### config.mk
export PLATFORM = asap7
export DESIGN_NAME = hangman_game_ctrl_flat
export DESIGN_NICKNAME = d
export VERILOG_FILES = /design/src/rtl/hangman_game_ctrl_pkg.sv /design/src/rtl/hangman_game_ctrl_if.sv /design/src/rtl/hangman_game_ctrl_input_sync.sv /design/src/rtl/hangman_game_ctrl.sv /design/src/flat_wrapper.sv
export SDC_FILE = /design/constraint.sdc
export NUM_CORES = 1
export LEC_CHECK = 0
export ABC_AREA = 1
export BUFFER_PORTS_ARGS = -buffer_cell BUFx2_ASAP7_75t_R
export CAP_MARGIN = 40
export CORE_UTILIZATION = 55
export CORNER = TC
export CTS_BUF_LIST = BUFx4_ASAP7_75t_R BUFx8_ASAP7_75t_R BUFx16f_ASAP7_75t_R
export DETAILED_ROUTE_END_ITERATION = 8
export MAX_ROUTING_LAYER = M5
export PLACE_DENSITY_LB_ADDON = 0.3
export SLEW_MARGIN = 20
export SYNTH_ARGS = -nofsm -noshare
export SYNTH_HDL_FRONTEND = slang
export SYNTH_SLANG_ARGS = --single-unit
### constraint.sdc
# times in ps, capacitances in fF
create_clock -name wb_clk_i -period 300 [get_ports wb_clk_i]
set_input_delay 15 -clock wb_clk_i [delete_from_list [all_inputs] [get_ports wb_clk_i]]
set_output_delay 15 -clock wb_clk_i [all_outputs]
set_load 0.5 [all_outputs]
### src/rtl/hangman_game_ctrl_pkg.sv
// Shared hangman types: game state, letter-code range and the code-valid check.
// Latency: none (declarations only).
// Backpressure: none.
package hangman_pkg;

  typedef enum logic [1:0] {
    IDLE = 2'd0,
    PLAY = 2'd1,
    WON  = 2'd2,
    LOST = 2'd3
  } state_e;

  localparam int unsigned LETTER_A = 1;   // code of 'A'
  localparam int unsigned LETTER_Z = 26;  // code of 'Z'
  localparam int unsigned ALPHA_N  = 26;  // guessed-letter bitmap size

  // Code 0 is a blank word position and codes above 'Z' are unused pad values;
  // neither is a legal guess.
  function automatic logic code_valid(input int unsigned code);
    return (code >= LETTER_A) && (code <= LETTER_Z);
  endfunction

endpackage

### src/rtl/hangman_game_ctrl_if.sv
// Pad-side guess inputs, word load and game status outputs of the hangman core.
// Latency: none (wiring only).
// Backpressure: none; the core has no ready/stall path.
// master: drives word/guess inputs, reads status. slave: the game core.
interface hangman_game_ctrl_if #(
  parameter int WORD_LEN = 4,
  parameter int LETTER_W = 5,
  parameter int LIVES_W  = 3
);
  logic                         word_load_i;
  logic [WORD_LEN*LETTER_W-1:0] word_i;
  logic [LETTER_W-1:0]          guess_i;
  logic                         guess_btn_i;

  logic [WORD_LEN-1:0]          revealed_o;
  logic [LIVES_W-1:0]           lives_o;
  logic                         playing_o;
  logic                         won_o;
  logic                         lost_o;
  logic                         hit_o;
  logic                         miss_o;
  logic                         repeat_o;
  logic                         invalid_o;

  modport master (
    output word_load_i, word_i, guess_i, guess_btn_i,
    input  revealed_o, lives_o, playing_o, won_o, lost_o,
           hit_o, miss_o, repeat_o, invalid_o
  );

  modport slave (
    input  word_load_i, word_i, guess_i, guess_btn_i,
    output revealed_o, lives_o, playing_o, won_o, lost_o,
           hit_o, miss_o, repeat_o, invalid_o
  );

endinterface

### src/rtl/hangman_game_ctrl_input_sync.sv
// Two-flop synchroniser for the raw pad button and letter, plus rising-edge press detect.
// Latency: press/letter registered 2 edges after the first edge sampling the button high.
// Backpressure: none; clr_i drops any press already sampled on or before the clr_i edge.
// Ports: clk, rst_n, clr_i (drop in-flight press), btn_i/dat_i (async pad), dat_o/rise_o (aligned press).
module hangman_input_sync #(
  parameter int W = 5
) (
  input  logic         clk,
  input  logic         rst_n,
  input  logic         clr_i,
  input  logic         btn_i,
  input  logic [W-1:0] dat_i,
  output logic [W-1:0] dat_o,
  output logic         rise_o
);

  logic         btn_meta_q;
  logic         btn_sync_q;
  logic         btn_prev_q;
  logic         clr_q;
  logic [W-1:0] dat_meta_q;
  logic [W-1:0] dat_sync_q;

  always_ff @(posedge clk or negedge rst_n) begin
    if (!rst_n) begin
      btn_meta_q <= 1'b0;
      btn_sync_q <= 1'b0;
      btn_prev_q <= 1'b0;
      clr_q      <= 1'b0;
      dat_meta_q <= '0;
      dat_sync_q <= '0;
      dat_o      <= '0;
      rise_o     <= 1'b0;
    end else begin
      btn_meta_q <= btn_i;
      btn_sync_q <= btn_meta_q;
      dat_meta_q <= dat_i;
      dat_sync_q <= dat_meta_q;
      clr_q      <= clr_i;
      // Forcing the previous level high on the clear edge and the one after
      // hides any button level already inside the synchroniser, so a press
      // that started before (or with) the clear never appears afterwards.
      btn_prev_q <= (clr_i || clr_q) ? 1'b1 : btn_sync_q;
      rise_o     <= btn_sync_q && !btn_prev_q && !clr_i;
      // Letter travels with the button so it is aligned with rise_o.
      dat_o      <= dat_sync_q;
    end
  end

endmodule

### src/rtl/hangman_game_ctrl.sv
// Hangman game core: secret word, revealed mask, lives, guessed-letter bitmap and game FSM.
// Latency: result pulse 3 edges after the first edge sampling the button; WON/LOST one edge later.
// Backpressure: none; presses outside PLAY are ignored, a load drops any in-flight press.
// Ports: wb_clk_i, wb_rst_ni (async active-low), bus (slave: word load, pad guess in; status, pulses out).
module hangman_game_ctrl
  import hangman_pkg::*;
#(
  parameter int WORD_LEN  = 4,
  parameter int LETTER_W  = 5,
  parameter int MAX_LIVES = 6,
  parameter int LIVES_W   = $clog2(MAX_LIVES + 1)
) (
  input  logic               wb_clk_i,
  input  logic               wb_rst_ni,
  hangman_game_ctrl_if.slave bus
);

  // Reset asserts asynchronously and releases on a clock edge.
  logic [1:0] rst_sync_q;
  logic       rst_n;

  always_ff @(posedge wb_clk_i or negedge wb_rst_ni) begin
    if (!wb_rst_ni) rst_sync_q <= 2'b00;
    else            rst_sync_q <= {rst_sync_q[0], 1'b1};
  end

  assign rst_n = rst_sync_q[1];

  logic                load;
  logic [LETTER_W-1:0] letter;
  logic                press_q;

  assign load = bus.word_load_i;

  hangman_input_sync #(
    .W (LETTER_W)
  ) u_input_sync (
    .clk    (wb_clk_i),
    .rst_n  (rst_n),
    .clr_i  (load),
    .btn_i  (bus.guess_btn_i),
    .dat_i  (bus.guess_i),
    .dat_o  (letter),
    .rise_o (press_q)
  );

  state_e                       state_q;
  state_e                       state_d;
  logic [WORD_LEN*LETTER_W-1:0] word_q;
  logic [WORD_LEN-1:0]          revealed_q;
  logic [LIVES_W-1:0]           lives_q;
  logic [ALPHA_N-1:0]           bitmap_q;
  logic                         hit_q;
  logic                         miss_q;
  logic                         repeat_q;
  logic                         invalid_q;
  logic                         playing;
  logic                         won;
  logic                         lost;

  // Guess decode and WORD_LEN parallel comparators.
  logic [ALPHA_N-1:0]  letter_oh;
  logic [WORD_LEN-1:0] match;
  logic [WORD_LEN-1:0] load_blank;
  logic                letter_ok;
  logic                seen;
  logic                all_rev;
  logic                no_lives;
  logic                eval;

  always_comb begin
    letter_oh = '0;
    for (int c = 0; c < ALPHA_N; c++) begin
      letter_oh[c] = (32'(letter) == 32'(c + 1));
    end
  end

  always_comb begin
    match      = '0;
    load_blank = '0;
    for (int p = 0; p < WORD_LEN; p++) begin
      // Blank positions are excluded so a code-0 guess can never reveal them.
      match[p]      = (word_q[p*LETTER_W +: LETTER_W] == letter) &&
                      (word_q[p*LETTER_W +: LETTER_W] != '0);
      load_blank[p] = (bus.word_i[p*LETTER_W +: LETTER_W] == '0);
    end
  end

  assign letter_ok = code_valid(32'(letter));
  assign seen      = |(letter_oh & bitmap_q);
  assign all_rev   = &revealed_q;
  assign no_lives  = (lives_q == '0);
  // A press is only scored while the game is genuinely live; on the edge that
  // latches WON/LOST, and on a load edge, it is discarded.
  assign eval      = press_q && !load && (state_q == PLAY) && !all_rev && !no_lives;

  // FSM: state register.
  always_ff @(posedge wb_clk_i or negedge rst_n) begin
    if (!rst_n) state_q <= IDLE;
    else        state_q <= state_d;
  end

  // FSM: next state.
  always_comb begin
    state_d = state_q;
    if (load) begin
      state_d = PLAY;
    end else begin
      case (state_q)
        PLAY: begin
          if (all_rev)       state_d = WON;
          else if (no_lives) state_d = LOST;
        end
        default: ;
      endcase
    end
  end

  // FSM: outputs.
  always_comb begin
    playing = (state_q == PLAY);
    won     = (state_q == WON);
    lost    = (state_q == LOST);
  end

  // Game datapath.
  always_ff @(posedge wb_clk_i or negedge rst_n) begin
    if (!rst_n) begin
      word_q     <= '0;
      revealed_q <= '0;
      lives_q    <= '0;
      bitmap_q   <= '0;
      hit_q      <= 1'b0;
      miss_q     <= 1'b0;
      repeat_q   <= 1'b0;
      invalid_q  <= 1'b0;
    end else begin
      hit_q     <= 1'b0;
      miss_q    <= 1'b0;
      repeat_q  <= 1'b0;
      invalid_q <= 1'b0;
      if (load) begin
        word_q     <= bus.word_i;
        revealed_q <= load_blank;
        lives_q    <= LIVES_W'(MAX_LIVES);
        bitmap_q   <= '0;
      end else if (eval) begin
        if (!letter_ok) begin
          invalid_q <= 1'b1;
        end else if (seen) begin
          repeat_q <= 1'b1;
        end else if (|match) begin
          bitmap_q   <= bitmap_q | letter_oh;
          revealed_q <= revealed_q | match;
          hit_q      <= 1'b1;
        end else begin
          bitmap_q <= bitmap_q | letter_oh;
          lives_q  <= no_lives ? '0 : lives_q - 1'b1;
          miss_q   <= 1'b1;
        end
      end
    end
  end

  assign bus.revealed_o = revealed_q;
  assign bus.lives_o    = lives_q;
  assign bus.playing_o  = playing;
  assign bus.won_o      = won;
  assign bus.lost_o     = lost;
  assign bus.hit_o      = hit_q;
  assign bus.miss_o     = miss_q;
  assign bus.repeat_o   = repeat_q;
  assign bus.invalid_o  = invalid_q;

endmodule

### src/flat_wrapper.sv
// flat-port wrapper written by rule: the top's interface ports become plain ports
module hangman_game_ctrl_flat import hangman_pkg::*;
#(
  parameter int WORD_LEN  = 4,
  parameter int LETTER_W  = 5,
  parameter int MAX_LIVES = 6,
  parameter int LIVES_W   = $clog2(MAX_LIVES + 1)
)
  (wb_clk_i, wb_rst_ni, bus_word_load_i, bus_word_i, bus_guess_i, bus_guess_btn_i, bus_revealed_o, bus_lives_o, bus_playing_o, bus_won_o, bus_lost_o, bus_hit_o, bus_miss_o, bus_repeat_o, bus_invalid_o);
  hangman_game_ctrl_if #(.WORD_LEN(WORD_LEN), .LETTER_W(LETTER_W), .LIVES_W(LIVES_W)) bus_i ();
  input  logic wb_clk_i;
  input  logic wb_rst_ni;
  input wire logic [$bits(bus_i.word_load_i)-1:0] bus_word_load_i;
  input wire logic [$bits(bus_i.word_i)-1:0] bus_word_i;
  input wire logic [$bits(bus_i.guess_i)-1:0] bus_guess_i;
  input wire logic [$bits(bus_i.guess_btn_i)-1:0] bus_guess_btn_i;
  output wire logic [$bits(bus_i.revealed_o)-1:0] bus_revealed_o;
  output wire logic [$bits(bus_i.lives_o)-1:0] bus_lives_o;
  output wire logic [$bits(bus_i.playing_o)-1:0] bus_playing_o;
  output wire logic [$bits(bus_i.won_o)-1:0] bus_won_o;
  output wire logic [$bits(bus_i.lost_o)-1:0] bus_lost_o;
  output wire logic [$bits(bus_i.hit_o)-1:0] bus_hit_o;
  output wire logic [$bits(bus_i.miss_o)-1:0] bus_miss_o;
  output wire logic [$bits(bus_i.repeat_o)-1:0] bus_repeat_o;
  output wire logic [$bits(bus_i.invalid_o)-1:0] bus_invalid_o;
  assign bus_i.word_load_i = bus_word_load_i;
  assign bus_i.word_i = bus_word_i;
  assign bus_i.guess_i = bus_guess_i;
  assign bus_i.guess_btn_i = bus_guess_btn_i;
  assign bus_revealed_o = bus_i.revealed_o;
  assign bus_lives_o = bus_i.lives_o;
  assign bus_playing_o = bus_i.playing_o;
  assign bus_won_o = bus_i.won_o;
  assign bus_lost_o = bus_i.lost_o;
  assign bus_hit_o = bus_i.hit_o;
  assign bus_miss_o = bus_i.miss_o;
  assign bus_repeat_o = bus_i.repeat_o;
  assign bus_invalid_o = bus_i.invalid_o;
  hangman_game_ctrl #(.WORD_LEN(WORD_LEN), .LETTER_W(LETTER_W), .MAX_LIVES(MAX_LIVES), .LIVES_W(LIVES_W)) u_core (.wb_clk_i(wb_clk_i), .wb_rst_ni(wb_rst_ni), .bus(bus_i));
endmodule
# Word level (Yosys, flattened, before mapping)
# Index checks and enable logic that the tools add are counted.
# op_classes
shift	0
n_reduce_logical	37
mux	37
n_bitwise	3
order_cmp	2
n_mul	0
div_mod_pow	0
n_eq_ne	35
addsub	1
# ops
cell	n
two-way mux 26 bit	4
== test 5 bit, second input constant	11
== test 5 x 4 -> 1 bit, second input constant	8
AND 26 bit	1
bitwise OR 26 bit	1
OR reduction 26 bit	1
== test 5 x 3 -> 1 bit, second input constant	4
== test 5 bit	4
zero test 5 bit	4
two-way mux 4 bit	5
nonzero test 5 bit	4
two-way mux 1 bit	18
two-way mux 3 bit	6
AND reduction 4 bit	3
logical AND 1 bit	11
== test 5 x 2 -> 1 bit, second input constant	2
two-way mux 2 bit	4
nonzero test 2 bit	4
== test 5 x 1 -> 1 bit, second input constant	1
greater-or-equal comparator 5 x 1 -> 1 bit, second input constant	1
<= comparator 5 bit, second input constant	1
== test 2 bit, second input constant	2
zero test 1 bit	4
inequality test 2 bit, second input constant	2
other kinds (9)	9
# word_totals
mem_count	0
latch_bits	0
ramBits	0
mem_bits_ro	0
register_bits	81
word_cells	133
out_inout_bits	14

# Depth between registers and ports, before layout
# Gate-level depths: netlist of the first run.
# depth
word_depth	8
ltp_mapped	13
depth_no_buf	12

# Cells and area by module
# Synthesis of the first run repeated with hierarchy kept, for this count alone.
# unflattened
cells_unflattened	505
hier_area_um2	74.241
# modules_own_cells
mod	seq_area_each_um2	n_inst	area_per_inst_um2	cells_each
hangman_game_ctrl	23.124	1	65.318	463
hangman_input_sync	7.582	1	8.923	42

# Worst setup path after synthesis of the first run
# No wires, ideal clock.
# synth_path
path_type	register to register
startpoint	register u_core.u_input_sync.dat_o[2]
endpoint	register u_core.bitmap_q[10]
synth_period_minus_slack_ps	342.0
path_slack_ps	-42.0
path_stages_with_launch	14
path_buffers	2
required_ps	271.5
setup_time_ps	28.5
t_arrival_ps	313.6
cell_sequence	DFFASRHQNx1 > BUFx6f > NAND2x2 > INVx4 > NAND3x1 > NAND2x2 > NOR2x1 > NAND2x2 > NOR2x2 > NAND3x2 > INVx6 > BUFx12f > NAND2x2 > AOI21x1
# synth_between
elab_chain_cells	6
elab_cells_between_ends	39
classes_between	order compare: 2; eq/ne: 27; mux: 4; bitwise: 2; reduce/logical: 4
# synth_rtl
element	line	text
start, declared	hangman_game_ctrl_input_sync.sv:13	output logic [W-1:0] dat_o,
start signal, assigned	hangman_game_ctrl_input_sync.sv:46	dat_o <= dat_sync_q;
branches (longest 6 deep; another with AND 26 bit)	-	
end signal, assigned	hangman_game_ctrl.sv:153	bitmap_q <= bitmap_q | letter_oh;
end signal, assigned	hangman_game_ctrl.sv:157	bitmap_q <= bitmap_q | letter_oh;
end, declared	hangman_game_ctrl.sv:52	logic [ALPHA_N-1:0] bitmap_q;
# Several ways; the timed one is not identified. The select of a mux whose other input is x is not followed.
# A chain may end at the register's enable or synchronous reset.

# Worst setup path in the final report of the first run
# layout_path
startpoint	register u_core.u_input_sync.dat_o[1]
endpoint	register u_core.revealed_q[1] (netlist: u_core.bus.revealed_o[1])
# layout_between
elab_chain_cells	8
elab_cells_between_ends	50
classes_between	order compare: 2; eq/ne: 31; mux: 5; bitwise: 2; reduce/logical: 10
# layout_rtl
element	line	text
== test 5 bit	hangman_game_ctrl.sv:83	match[p] = (word_q[p*LETTER_W +: LETTER_W] == letter) &&
logical AND 1 bit	hangman_game_ctrl.sv:83	
bitwise OR 4 bit	hangman_game_ctrl.sv:154	revealed_q <= revealed_q | match;
two-way mux 4 bit	hangman_game_ctrl.sv:152	end else if (|match) begin
two-way mux 4 bit	hangman_game_ctrl.sv:150	end else if (seen) begin
two-way mux 4 bit	hangman_game_ctrl.sv:148	if (!letter_ok) begin
two-way mux 4 bit	hangman_game_ctrl.sv:147	end else if (eval) begin
two-way mux 4 bit	hangman_game_ctrl.sv:142	if (load) begin
end signal, assigned	hangman_game_ctrl.sv:144	revealed_q <= load_blank;
end signal, assigned	hangman_game_ctrl.sv:154	
end, declared	hangman_game_ctrl.sv:50	logic [WORD_LEN-1:0] revealed_q;
# Parallel ways exist; a longest one is shown, timed or not. The select of a mux whose other input is x is not followed.

==> run_results.csv, run 1 <==
group,metric,value,unit
outcome,run_status,"finished, violations left",
outcome,violations_in_the_final_reports,"setup timing",
critical_path,critPathRequiredTime,346,ps
floorplanning,core-area,130,µm²
timing,clock-skew-final,4.61,ps
global_route,first_global_vias,5008,
timing,report.final.setup_viol,36,
yosys,yosysMostFrequentCell,"DFFASRHQNx1",
critical_path,rrSetupSlack,-44,ps
timing,post-route-period-util,1.15,
global_route,m3_usage,0.224,
placed_design,port_buffers,42,
pwr,intPower,398,µW
critical_path,cp.arrival,390,ps
yosys,post_synth_num_cell_types,35,
floorplanning,num_rows,42,
global_route,grt_use_m4,0.0240,
timing,worst-slew-pin-transition,216,ps
final_layout,post_route_cells_drive_above_1_share,0.443,
yosys,synth_compound_gate_area_share,0.105,
critical_path,rr_endpoint,"u_core.bus.revealed_o[1]",
yosys,ys_warn_count,1,
yosys,synth_comb_area_leader,"simple AND/OR/NAND/NOR gates",
placed_design,routabilityCongestion,0.607,
yosys,synth-seq-cells,81,
min_path,worstHoldStart,"bus_word_i[3]",
critical_path,r2r-start,"u_core.u_input_sync.dat_o[1]",
yosys,synthesis.area_per_instance,0.156,µm²
yosys,post_synth_inst_count,471,
pwr,leakagePower,75.5,nW
drt,totalWireLength,1.45,mm
critical_path,critPathCapture,"u_core.bus.revealed_o[1]",
flow_run,drv.max_cap_violation_count,0,
placed_design,dpl_wire_length,1.01,mm
yosys,synthDominantAreaCellType,"DFFASRHQNx1",
timing,hold_ws,4.15,ps
clock_network,cts-buffers-inserted,9,
yosys,asyncSetResetFlopFracSynth,1.00,
timing,finalMaxSlewViolations,0,
drt,avgViaCountPerCell,6.00,
clock_network,cts_sinks,81,
critical_path,cp-startpoint,"u_core.u_input_sync.dat_o[1]",
pwr,irDropWorstVdd,3460,µV
drt,detail_route.first_pass.iterations,4,
global_route,m2_usage,0.222,
critical_path,timing.critical_path.fanout_max,9,
drt,route.detailed.drc,0,
clock_network,clock_path_buffers,2,
clock_network,clkTransAtPathRegs,25,ps
drt,final_antenna_net_count,0,
floorplanning,fp.dieArea,184,µm²
clock_network,root_buffer,"BUFx4",
floorplanning,ios,43,
yosys,yosys-top-cells-area,"DFFASRHQNx1 42%, NOR2x1 8.7%, NAND2x2 5.7%",
timing,grt_setup_unrepaired,"yes",
pwr,sw_frac_of_total,0.352,
pwr,switchingPower,216,µW
timing,postLayoutSetupSlackWorst,-43.6,ps
timing,final_hold_viol_count,0,
critical_path,setup.worst_path.class,"reg -> reg",
pwr,pwr-share-seq,0.402,
timing,max_freq,2910,MHz
yosys,ys_dominant_reg_cell,"DFFASRHQNx1",
final_layout,fill_cells,562,
critical_path,reg2regPathDepth,11,
final_layout,final_core_utilization,0.759,
critical_path,timing.critical_path.from_type,"flop",
global_route,grt_start_max_net_pins,70,
yosys,xor_and_xnor_area_share_after_synthesis,0.0371,
timing,period_minus_slack,344,ps
global_route,grt_usage,0.134,
timing,worst_slew_margin_rel,0.326,
yosys,synth_sequential_area_ratio,0.417,
final_layout,antenna-diode-count,0,
floorplanning,floorplan.die.height,13.6,µm
yosys,synth.top_cells.by_count,"81 x DFFASRHQNx1, 73 x NOR2x1, 48 x INVx1, 32 x NAND2x1, 29 x NAND2x2",
clock_network,tritoncts,"done",
global_route,grt_first_pass_wirelength,2.38,mm
pwr,power.density_cell_area,6210,mW/mm²
final_layout,net_count_reported_at_finish,796,
drt,post_drt_wl_per_cell,1.69,µm
critical_path,endpoint_kind,"flop",
yosys,post_synthesis_share_of_cell_area_spent_on_full_adders_half_adders_and_majority_gates,0,
global_route,globalRoute.busiestLayer,"M3",
drt,count_of_vias_placed_by_the_detailed_router,5136,
drt,number_of_drc_markers_in_iteration_0,122,
pwr,p_clk_frac,0.308,
clock_network,htreeDepth,3,
clock_network,source_to_sink_clock_delay_at_the_later_pin_of_the_worst_skew_pair,65,ps
floorplanning,fp.dieW,13.6,µm
yosys,netlist_area,73.6,µm²
min_path,hold_path_class,"in -> reg",
yosys,synth-simple-area-share,0.358,
pwr,share_comb_of_total_power,0.290,
yosys,synth.top_cell.area_share,0.417,
final_layout,areaGrowthSynthToFinish,34.6,%
floorplanning,start_util,0.564,
global_route,grt.overflow.total,0,
[routing by layer]
layer / part of all wire / wire (µm)
M7: 0 / 0
M6: 0 / 0
M5: 0.026 / 38
M4: 0.068 / 99
M3: 0.55 / 799
M2: 0.35 / 511
[worst min path at each step]
stage,end,slack [ps],cells past startpoint
2_1_floorplan,u_core.rst_sync_q[0],-6,0
3_3_place_gp,u_core.rst_sync_q[0],7,1
3_5_place_dp,u_core.rst_sync_q[1],8,1
4_1_cts,u_core.word_q[3],0.5,4
5_1_grt,u_core.word_q[17],0.05,4
6_report,u_core.word_q[3],4,4
[placed cells by master (no fill, tap or decap), types with 9 or more instances in the layout]
| cell | n |
|---|---|
| AO21x1 | 24 |
| DFFASRHQNx1 | 81 |
| NAND3x1 | 16 |
| NOR3x1 | 26 |
| TIEHIx1 | 82 |
| BUFx3 | 70 |
| NAND2x1 | 27 |
| INVx2 | 9 |
| XOR2x2 | 10 |
| BUFx2 | 124 |
| BUFx4 | 10 |
| AOI21x1 | 28 |
| NAND2x2 | 34 |
| NOR2x1 | 69 |
| INVx1 | 47 |
| BUFx6f | 25 |
| OAI21x1 | 11 |
| NOR2x2 | 10 |
[worst max-delay path, cell delays in order, from the launching register on]
cell,delay (ps)
DFFASRHQNx1,63
BUFx6f,28
BUFx3,22
BUFx6f,18
XOR2x2,26
OR3x1,33
NOR3x1,19
NOR2x1,25
NAND3x2,38
BUFx6f,27
NAND3x1,11
NAND2x1,12
[power groups by stage]
stage	combinational (mW)	sequential (mW)	clock, mW
after floorplan	0.110	0.253	0
after CTS	0.172	0.247	0.190
after detailed placement	0.149	0.254	0
after global routing	0.186	0.248	0.202
final	0.179	0.247	0.189
after global placement	0.147	0.253	0
[cells by family after synthesis]
group                     Yosys count
AOI/OAI and AO/OA                  72
DFF                                81
and+or+nand+nor                   218
buffers and inverters              82
other                               1
xor gates and xnor gates           17
[cell type report]
type,instances,area (µm²),share of cell area
Clock buffer,11,1.20,0.0121
Clock inverter,5,0.365,0.00368
Inverter,63,3.27,0.0330
Multi-Input combinational cell,307,37.6,0.380
Sequential cell,81,30.7,0.310
Tap cell,84,2.45,0.0247
Tie cell,82,3.59,0.0362
Timing Repair Buffer,223,19.9,0.201
[per-stage QoR]
stage	setup TNS, ps	worst slack [ps]	instance area (µm²)	cells	total power, mW
after global routing	-1766	-55.5	99.0	856	0.636
after detailed placement	-1196	-45.9	88.2	743	0.403
after global placement	-1112	-41.8	88.2	743	0.400
after floorplan	-1079	-39.6	77.2	552	0.364
final	-1305	-43.6	99.0	856	0.615
after CTS	-1095	-35.9	97.7	840	0.609
[what timing repair did]
action,4_1_cts,5_1_grt
gates resized for setup,24,4
endpoints found under the hold margin,31,14
hold buffers,68,14
endpoints found under the setup margin,36,36
pin swaps,24,7
setup buffers,13,2
[state kept, by name (all words and copies together) (netlist names), 2 cells and up]
signal / cells
u_core.state_q: 2
u_core.bus.revealed_o: 4
u_core.word_q: 20
u_core.bus.lives_o: 3
u_core.u_input_sync.dat_meta_q: 5
u_core.u_input_sync.dat_o: 5
u_core.u_input_sync.dat_sync_q: 5
u_core.bitmap_q: 26
u_core.rst_sync_q: 2
(Power assumes the default switching activity.)
==> inputs of run 2 (changes only) <==
==> constraint.sdc (replaced) <==
# times in ps, capacitances in fF
create_clock -name wb_clk_i -period 415 [get_ports wb_clk_i]
set_input_delay 20.75 -clock wb_clk_i [delete_from_list [all_inputs] [get_ports wb_clk_i]]
set_output_delay 20.75 -clock wb_clk_i [all_outputs]
set_load 0.5 [all_outputs]
==> run 2 against run 1 <==
  * The run now ends clean
  * Register-to-register slack better by 72 ps
  * Critical path depth did not move
  * Sequential share of layout area increased by 4.1 points
  * Sequential cell count is the same
  * Via count fell by 11%
  * Final cell count is 13% lower
  * Highest routed layer unchanged
==> run_results.csv, run 2 (synthesized netlist as in run 1, its figures left out) <==
group,metric,value,unit
critical_path,reg2regPathDepth,11,
critical_path,slowest_stage_delay_on_critical_path,63,ps
global_route,grt.overflow.total,0,
timing,report.final.setup_viol,0,
pwr,irDropWorstVdd,1480,µV
placed_design,placed_instance_count,671,
final_layout,antenna-diode-count,0,
final_layout,top_register,"u_core.bitmap_q",
clock_network,htreeDepth,3,
pwr,report.power.total,413,µW
timing,max_freq,2590,MHz
final_layout,final_core_utilization,0.670,
clock_network,tritoncts,"done",
floorplanning,fp.dieW,13.6,µm
critical_path,cp.arrival,432,ps
drt,final_antenna_net_count,0,
clock_network,clock_path_buffers,2,
pwr,p_clk_frac,0.316,
drt,post_drt_wl_per_cell,1.71,µm
flow_run,drv.max_cap_violation_count,0,
critical_path,worst_path_max_delay_cell,"DFFASRHQNx1",
floorplanning,fp.dieArea,184,µm²
final_layout,largest_register_ff_count,26,
final_layout,layout.cells.most_common_list,"100 x BUFx2, 82 x TIEHIx1, 81 x DFFASRHQNx1",
global_route,globalRoute.busiestLayer,"M3",
final_layout,layout.cells.most_common,"BUFx2",
pwr,share_comb_of_total_power,0.252,
drt,count_of_vias_placed_by_the_detailed_router,4581,
timing,setup_total_negative_slack,0,ps
placed_design,dpl_wire_length,892,µm
critical_path,critPathRequiredTime,460,ps
timing,worst-slew-pin-transition,146,ps
drt,avgViaCountPerCell,6.14,
critical_path,path_common_cell,"NAND2x2",
global_route,grt_usage,0.120,
clock_network,source_to_sink_clock_delay_at_the_later_pin_of_the_worst_skew_pair,65,ps
floorplanning,ios,43,
floorplanning,floorplan.die.height,13.6,µm
final_layout,net_count_reported_at_finish,686,
min_path,hold_path_class,"in -> async",
placed_design,port_buffers,42,
global_route,grt_start_max_net_pins,54,
timing,post-route-period-util,0.931,
critical_path,setup.worst_path.class,"reg -> reg",
final_layout,largestRegisters,"u_core.bitmap_q x26, u_core.word_q x20",
critical_path,cp_cell_sequence,"BUFx3 -> INVx4 -> NAND3x1 -> NOR3x1 -> NOR2x1 -> NAND2x2 -> NOR3x2 -> NAND3x2 -> INVx6 -> NAND2x2 -> AOI21x1",
timing,grt_setup_unrepaired,"no",
global_route,m2_usage,0.197,
clock_network,cts-buffers-inserted,9,
critical_path,endpoint_kind,"flop",
timing,worst_slew_margin_rel,0.543,
final_layout,finalNonFillerCells,746,
final_layout,fill_cells,634,
pwr,pwr-share-seq,0.433,
drt,number_of_drc_markers_in_iteration_0,56,
placed_design,routabilityCongestion,0.594,
clock_network,post_cts_resized,0,
global_route,grt_use_m4,0.0209,
drt,route.detailed.drc,0,
final_layout,areaGrowthSynthToFinish,18.8,%
drt,totalWireLength,1.27,mm
timing,clock-skew-final,4.73,ps
global_route,first_global_vias,4536,
timing,final_hold_viol_count,0,
clock_network,clkTransAtPathRegs,26,ps
pwr,leakagePower,55.9,nW
drt,detail_route.first_pass.iterations,3,
pwr,power.density_cell_area,4730,mW/mm²
global_route,grt_first_pass_wirelength,2.15,mm
pwr,intPower,260,µW
floorplanning,num_rows,42,
clock_network,cts_sinks,81,
clock_network,root_buffer,"BUFx4",
floorplanning,start_util,0.564,
critical_path,timing.critical_path.from_type,"flop",
critical_path,timing.critical_path.fanout_max,25,
timing,finalMaxSlewViolations,0,
timing,period_minus_slack,386,ps
global_route,m3_usage,0.202,
floorplanning,core-area,130,µm²
final_layout,post_route_cells_drive_above_1_share,0.334,
pwr,sw_frac_of_total,0.370,
pwr,switchingPower,153,µW
outcome,run_status,"completed",
[run 2: cell count changes in the layout (fill, tap and decap cells not counted), sizes merged]
cell,change
BUF,-112
INV,+2
[run 2: per-stage QoR]
step / setup slack (ps) / instance area, µm² / hold slack (ps)
global route: 13.3 / 87.3 / 1.08
detailed placement: 13.8 / 81.5 / 13.3
CTS: 15.2 / 87.2 / 1.32
finish: 28.7 / 87.3 / 3.38
floorplan: 73.0 / 77.1 / -0.413
global placement: 24.8 / 80.9 / 13.3
[run 2: layer usage]
layer,part of all wire,wire [µm],vias to the layer above
M3,0.55,694,209
M6,0,0,0
M4,0.068,87,36
M7,0,0,-
M5,0.025,32,0
M1,-,-,1769
M2,0.36,457,2567
[run 2: path summary, 6_finish.rpt]
path | start | end | slack (ps)
setup / recovery | u_core.u_input_sync.dat_o[4] | u_core.bitmap_q[23] | 29
hold reg to reg | u_core.u_input_sync.btn_meta_q | u_core.u_input_sync.btn_sync_q | 43
setup reg to reg | u_core.u_input_sync.dat_o[4] | u_core.bitmap_q[23] | 29
max in group asynchronous | u_core.rst_sync_q[1] | u_core.u_input_sync.clr_q | 244
min in group wb_clk_i | bus_guess_i[1] | u_core.u_input_sync.dat_meta_q[1] | 6
hold / removal | wb_rst_ni | u_core.rst_sync_q[0] | 3
[run 2: worst max-delay path, delay by kind of cell (launching register included)]
kind	cells	cell delay [ps]
compound gates	1	14
flops	1	63
simple gates	7	161
buf+inv	3	100
[run 2: final cells by class]
| cell class | count | area [µm²] | share of cell area |
|---|---|---|---|
| inverter | 63 | 3.22 | 0.0369 |
| tie | 82 | 3.59 | 0.0411 |
| multi-input combinational | 307 | 36.8 | 0.421 |
| timing repair buffer | 113 | 9.13 | 0.104 |
| tap | 84 | 2.45 | 0.0280 |
| sequential | 81 | 30.7 | 0.352 |
| clock inverter | 7 | 0.554 | 0.00634 |
| clock buffer | 9 | 0.919 | 0.0105 |
[run 2: what timing repair did]
action | in CTS | in global routing
hold buffers | 58 | 0
endpoints found under the hold margin | 28 | 0
setup buffers | 0 | 1
endpoints found under the setup margin | 0 | 16
[run 2: power by group through the flow]
stage	logic [mW]	clock network (mW)	registers, mW
floorplan	0.0798	0	0.183
global placement	0.0906	0	0.184
detailed placement	0.0933	0	0.184
CTS	0.102	0.132	0.179
global route	0.109	0.140	0.179
finish	0.104	0.130	0.179
==> inputs of run 3 (changes only) <==
--- a/config.mk
+++ b/config.mk
@@ -8,7 +8,7 @@
 export ABC_AREA = 1
 export BUFFER_PORTS_ARGS = -buffer_cell BUFx2_ASAP7_75t_R
 export CAP_MARGIN = 40
-export CORE_UTILIZATION = 55
+export CORE_UTILIZATION = 50
 export CORNER = TC
 export CTS_BUF_LIST = BUFx4_ASAP7_75t_R BUFx8_ASAP7_75t_R BUFx16f_ASAP7_75t_R
 export DETAILED_ROUTE_END_ITERATION = 8
==> run 3 against run 2 <==
  * Total power grew 3.2%
  * Non-clock buffer count grew 4
  * Die area grew 8.5%
  * Maximum frequency shrank 2.1%
  * Clock skew shrank 0.51 ps
  * Clock power grew 11%
  * Highest routed layer unchanged
==> run_results.csv, run 3 (synthesized netlist as in run 1, its figures left out) <==
group,metric,value,unit
outcome,run_status,"completed",
floorplanning,core-area,144,µm²
placed_design,routabilityCongestion,0.565,
floorplanning,floorplan.die.height,14.1,µm
timing,clock-skew-final,4.23,ps
floorplanning,start_util,0.512,
clock_network,clkTransAtPathRegs,25,ps
floorplanning,ios,43,
critical_path,timing.critical_path.buf_inv,4,
final_layout,areaGrowthSynthToFinish,19.2,%
final_layout,post_route_cells_drive_above_1_share,0.338,
clock_network,cts-buffers-inserted,9,
clock_network,htreeDepth,3,
final_layout,final_core_utilization,0.610,
timing,final_hold_viol_count,0,
min_path,min_delay_worst_endpoint,"u_core.u_input_sync.clr_q",
timing,setup_total_negative_slack,0,ps
critical_path,r2r-start,"u_core.u_input_sync.dat_o[3]",
floorplanning,fp.dieW,14.1,µm
timing,grt_setup_unrepaired,"no",
global_route,grt_start_max_net_pins,70,
drt,route.detailed.drc,0,
clock_network,tritoncts,"done",
placed_design,port_buffers,42,
final_layout,layout.cells.most_common,"BUFx2",
critical_path,timing.critical_path.from_type,"flop",
clock_network,clock_path_buffers,2,
placed_design,placed_instance_count,672,
critical_path,cp.arrival,450,ps
drt,totalWireLength,1.25,mm
drt,post_drt_wl_per_cell,1.66,µm
final_layout,net_count_reported_at_finish,690,
flow_run,drv.max_cap_violation_count,0,
final_layout,antenna-diode-count,0,
timing,period_minus_slack,395,ps
min_path,worst_hold_depth,2,
global_route,grt_usage,0.109,
timing,worst-slew-pin-transition,199,ps
critical_path,endpoint_kind,"flop",
floorplanning,fp.dieArea,200,µm²
critical_path,critPathRequiredTime,471,ps
timing,worst_slew_margin_rel,0.378,
timing,post-route-period-util,0.951,
global_route,grt.overflow.total,0,
global_route,first_global_vias,4426,
clock_network,root_buffer,"BUFx4",
placed_design,dpl_wire_length,902,µm
critical_path,rrSetupSlack,20,ps
clock_network,cts_sinks,81,
critical_path,cp_cell_sequence,"BUFx6f -> BUFx3 -> NOR2x2 -> INVx3 -> NOR3x1 -> NOR2x1 -> NAND3x2 -> NOR2x2 -> NAND3x2 -> INVx6 -> NAND2x1 -> AOI21x1",
final_layout,finalNonFillerCells,754,
drt,number_of_drc_markers_in_iteration_0,118,
min_path,hold_path_class,"in -> reg",
final_layout,largestRegisters,"u_core.bitmap_q x26, u_core.word_q x20",
critical_path,worst_path_max_delay_cell,"DFFASRHQNx1",
critical_path,rr_endpoint,"u_core.bitmap_q[2]",
min_path,worstHoldStart,"bus_word_load_i",
timing,report.final.setup_viol,0,
drt,final_antenna_net_count,0,
drt,count_of_vias_placed_by_the_detailed_router,4477,
global_route,grt_first_pass_wirelength,2.11,mm
timing,max_freq,2530,MHz
final_layout,largest_register_ff_count,26,
critical_path,reg2regPathDepth,12,
final_layout,top_register,"u_core.bitmap_q",
final_layout,fill_cells,675,
critical_path,slowest_stage_delay_on_critical_path,70,ps
pwr,leakagePower,56.0,nW
drt,avgViaCountPerCell,5.94,
timing,finalMaxSlewViolations,0,
clock_network,source_to_sink_clock_delay_at_the_later_pin_of_the_worst_skew_pair,65,ps
pwr,power.density_cell_area,4860,mW/mm²
drt,detail_route.first_pass.iterations,3,
floorplanning,num_rows,44,
critical_path,timing.critical_path.fanout_max,25,
final_layout,layout.cells.most_common_list,"101 x BUFx2, 82 x TIEHIx1, 81 x DFFASRHQNx1",
pwr,irDropWorstVdd,1760,µV
critical_path,path_delay_family,"simple AND/OR/NAND/NOR gates",
critical_path,setup.worst_path.class,"reg -> reg",
-- run 3: cell type report --
type | count | area [µm²] | area share
multi-input combinational | 307 | 36.8 | 0.420
sequential | 81 | 30.7 | 0.350
timing repair buffer | 117 | 9.11 | 0.104
tie | 82 | 3.59 | 0.0409
inverter | 63 | 3.22 | 0.0368
tap | 88 | 2.57 | 0.0293
clock buffer | 12 | 1.37 | 0.0156
clock inverter | 4 | 0.321 | 0.00366
-- run 3: worst register-to-register path, delay by kind of cell (launching register included) --
kind,cells,stage delay [ps]
AOI/OAI and AO/OA,1,12
and+or+nand+nor,7,182
buffers and inverters,4,121
DFF,1,70
-- run 3: how the worst max path moves through the flow --
stage	endpoint	cells after the start	slack (ps)	from
final	u_core.bitmap_q[2]	12	20	u_core.u_input_sync.dat_o[3]
after global routing	u_core.bitmap_q[2]	12	8	u_core.u_input_sync.dat_o[3]
after CTS	u_core.bitmap_q[2]	11	3	u_core.u_input_sync.dat_o[3]
after detailed placement	u_core.bitmap_q[2]	11	7	u_core.u_input_sync.dat_o[3]
after global placement	u_core.bitmap_q[2]	9	14	u_core.u_input_sync.dat_o[3]
after floorplan	u_core.bitmap_q[10]	13	73	u_core.u_input_sync.dat_o[2]
-- run 3: repair_timing --
action | in CTS | in global routing
setup buffers | 0 | 7
hold buffers | 58 | 1
gates resized for setup | 0 | 0
endpoints found under the setup margin | 0 | 25
endpoints found under the hold margin | 28 | 2
-- run 3: power by group --
part	leakage, nW	switching [mW]	internal, mW	total, mW
Sequential	13.2	0.00798	0.171	0.179
Combinational	40.7	0.0600	0.0430	0.103
Clock	2.03	0.0809	0.0635	0.144
Total	56.0	0.149	0.277	0.426
-- run 3: metal layers --
layer / wire length (µm) / GRT usage / part of all wire / vias to the layer above
M3: 651 / 0.176 / 0.52 / 142
M5: 44 / 0.0332 / 0.035 / 0
M2: 483 / 0.181 / 0.39 / 2521
M4: 72 / 0.0190 / 0.058 / 38
M1: - / - / - / 1776
M7: 0 / - / 0 / -
M6: 0 / - / 0 / 0
-- run 3: metrics by stage --
step / power, mW / setup WS [ps] / cell area (µm²) / hold slack (ps)
final: 0.426 / 20.5 / 87.7 / 4.18
after global routing: 0.441 / 7.57 / 87.7 / 0.190
after CTS: 0.426 / 2.97 / 86.8 / 0.0965
after detailed placement: 0.275 / 6.73 / 80.9 / 13.1
after global placement: 0.274 / 14.3 / 80.9 / 13.1
after floorplan: 0.263 / 73.0 / 77.1 / -0.413
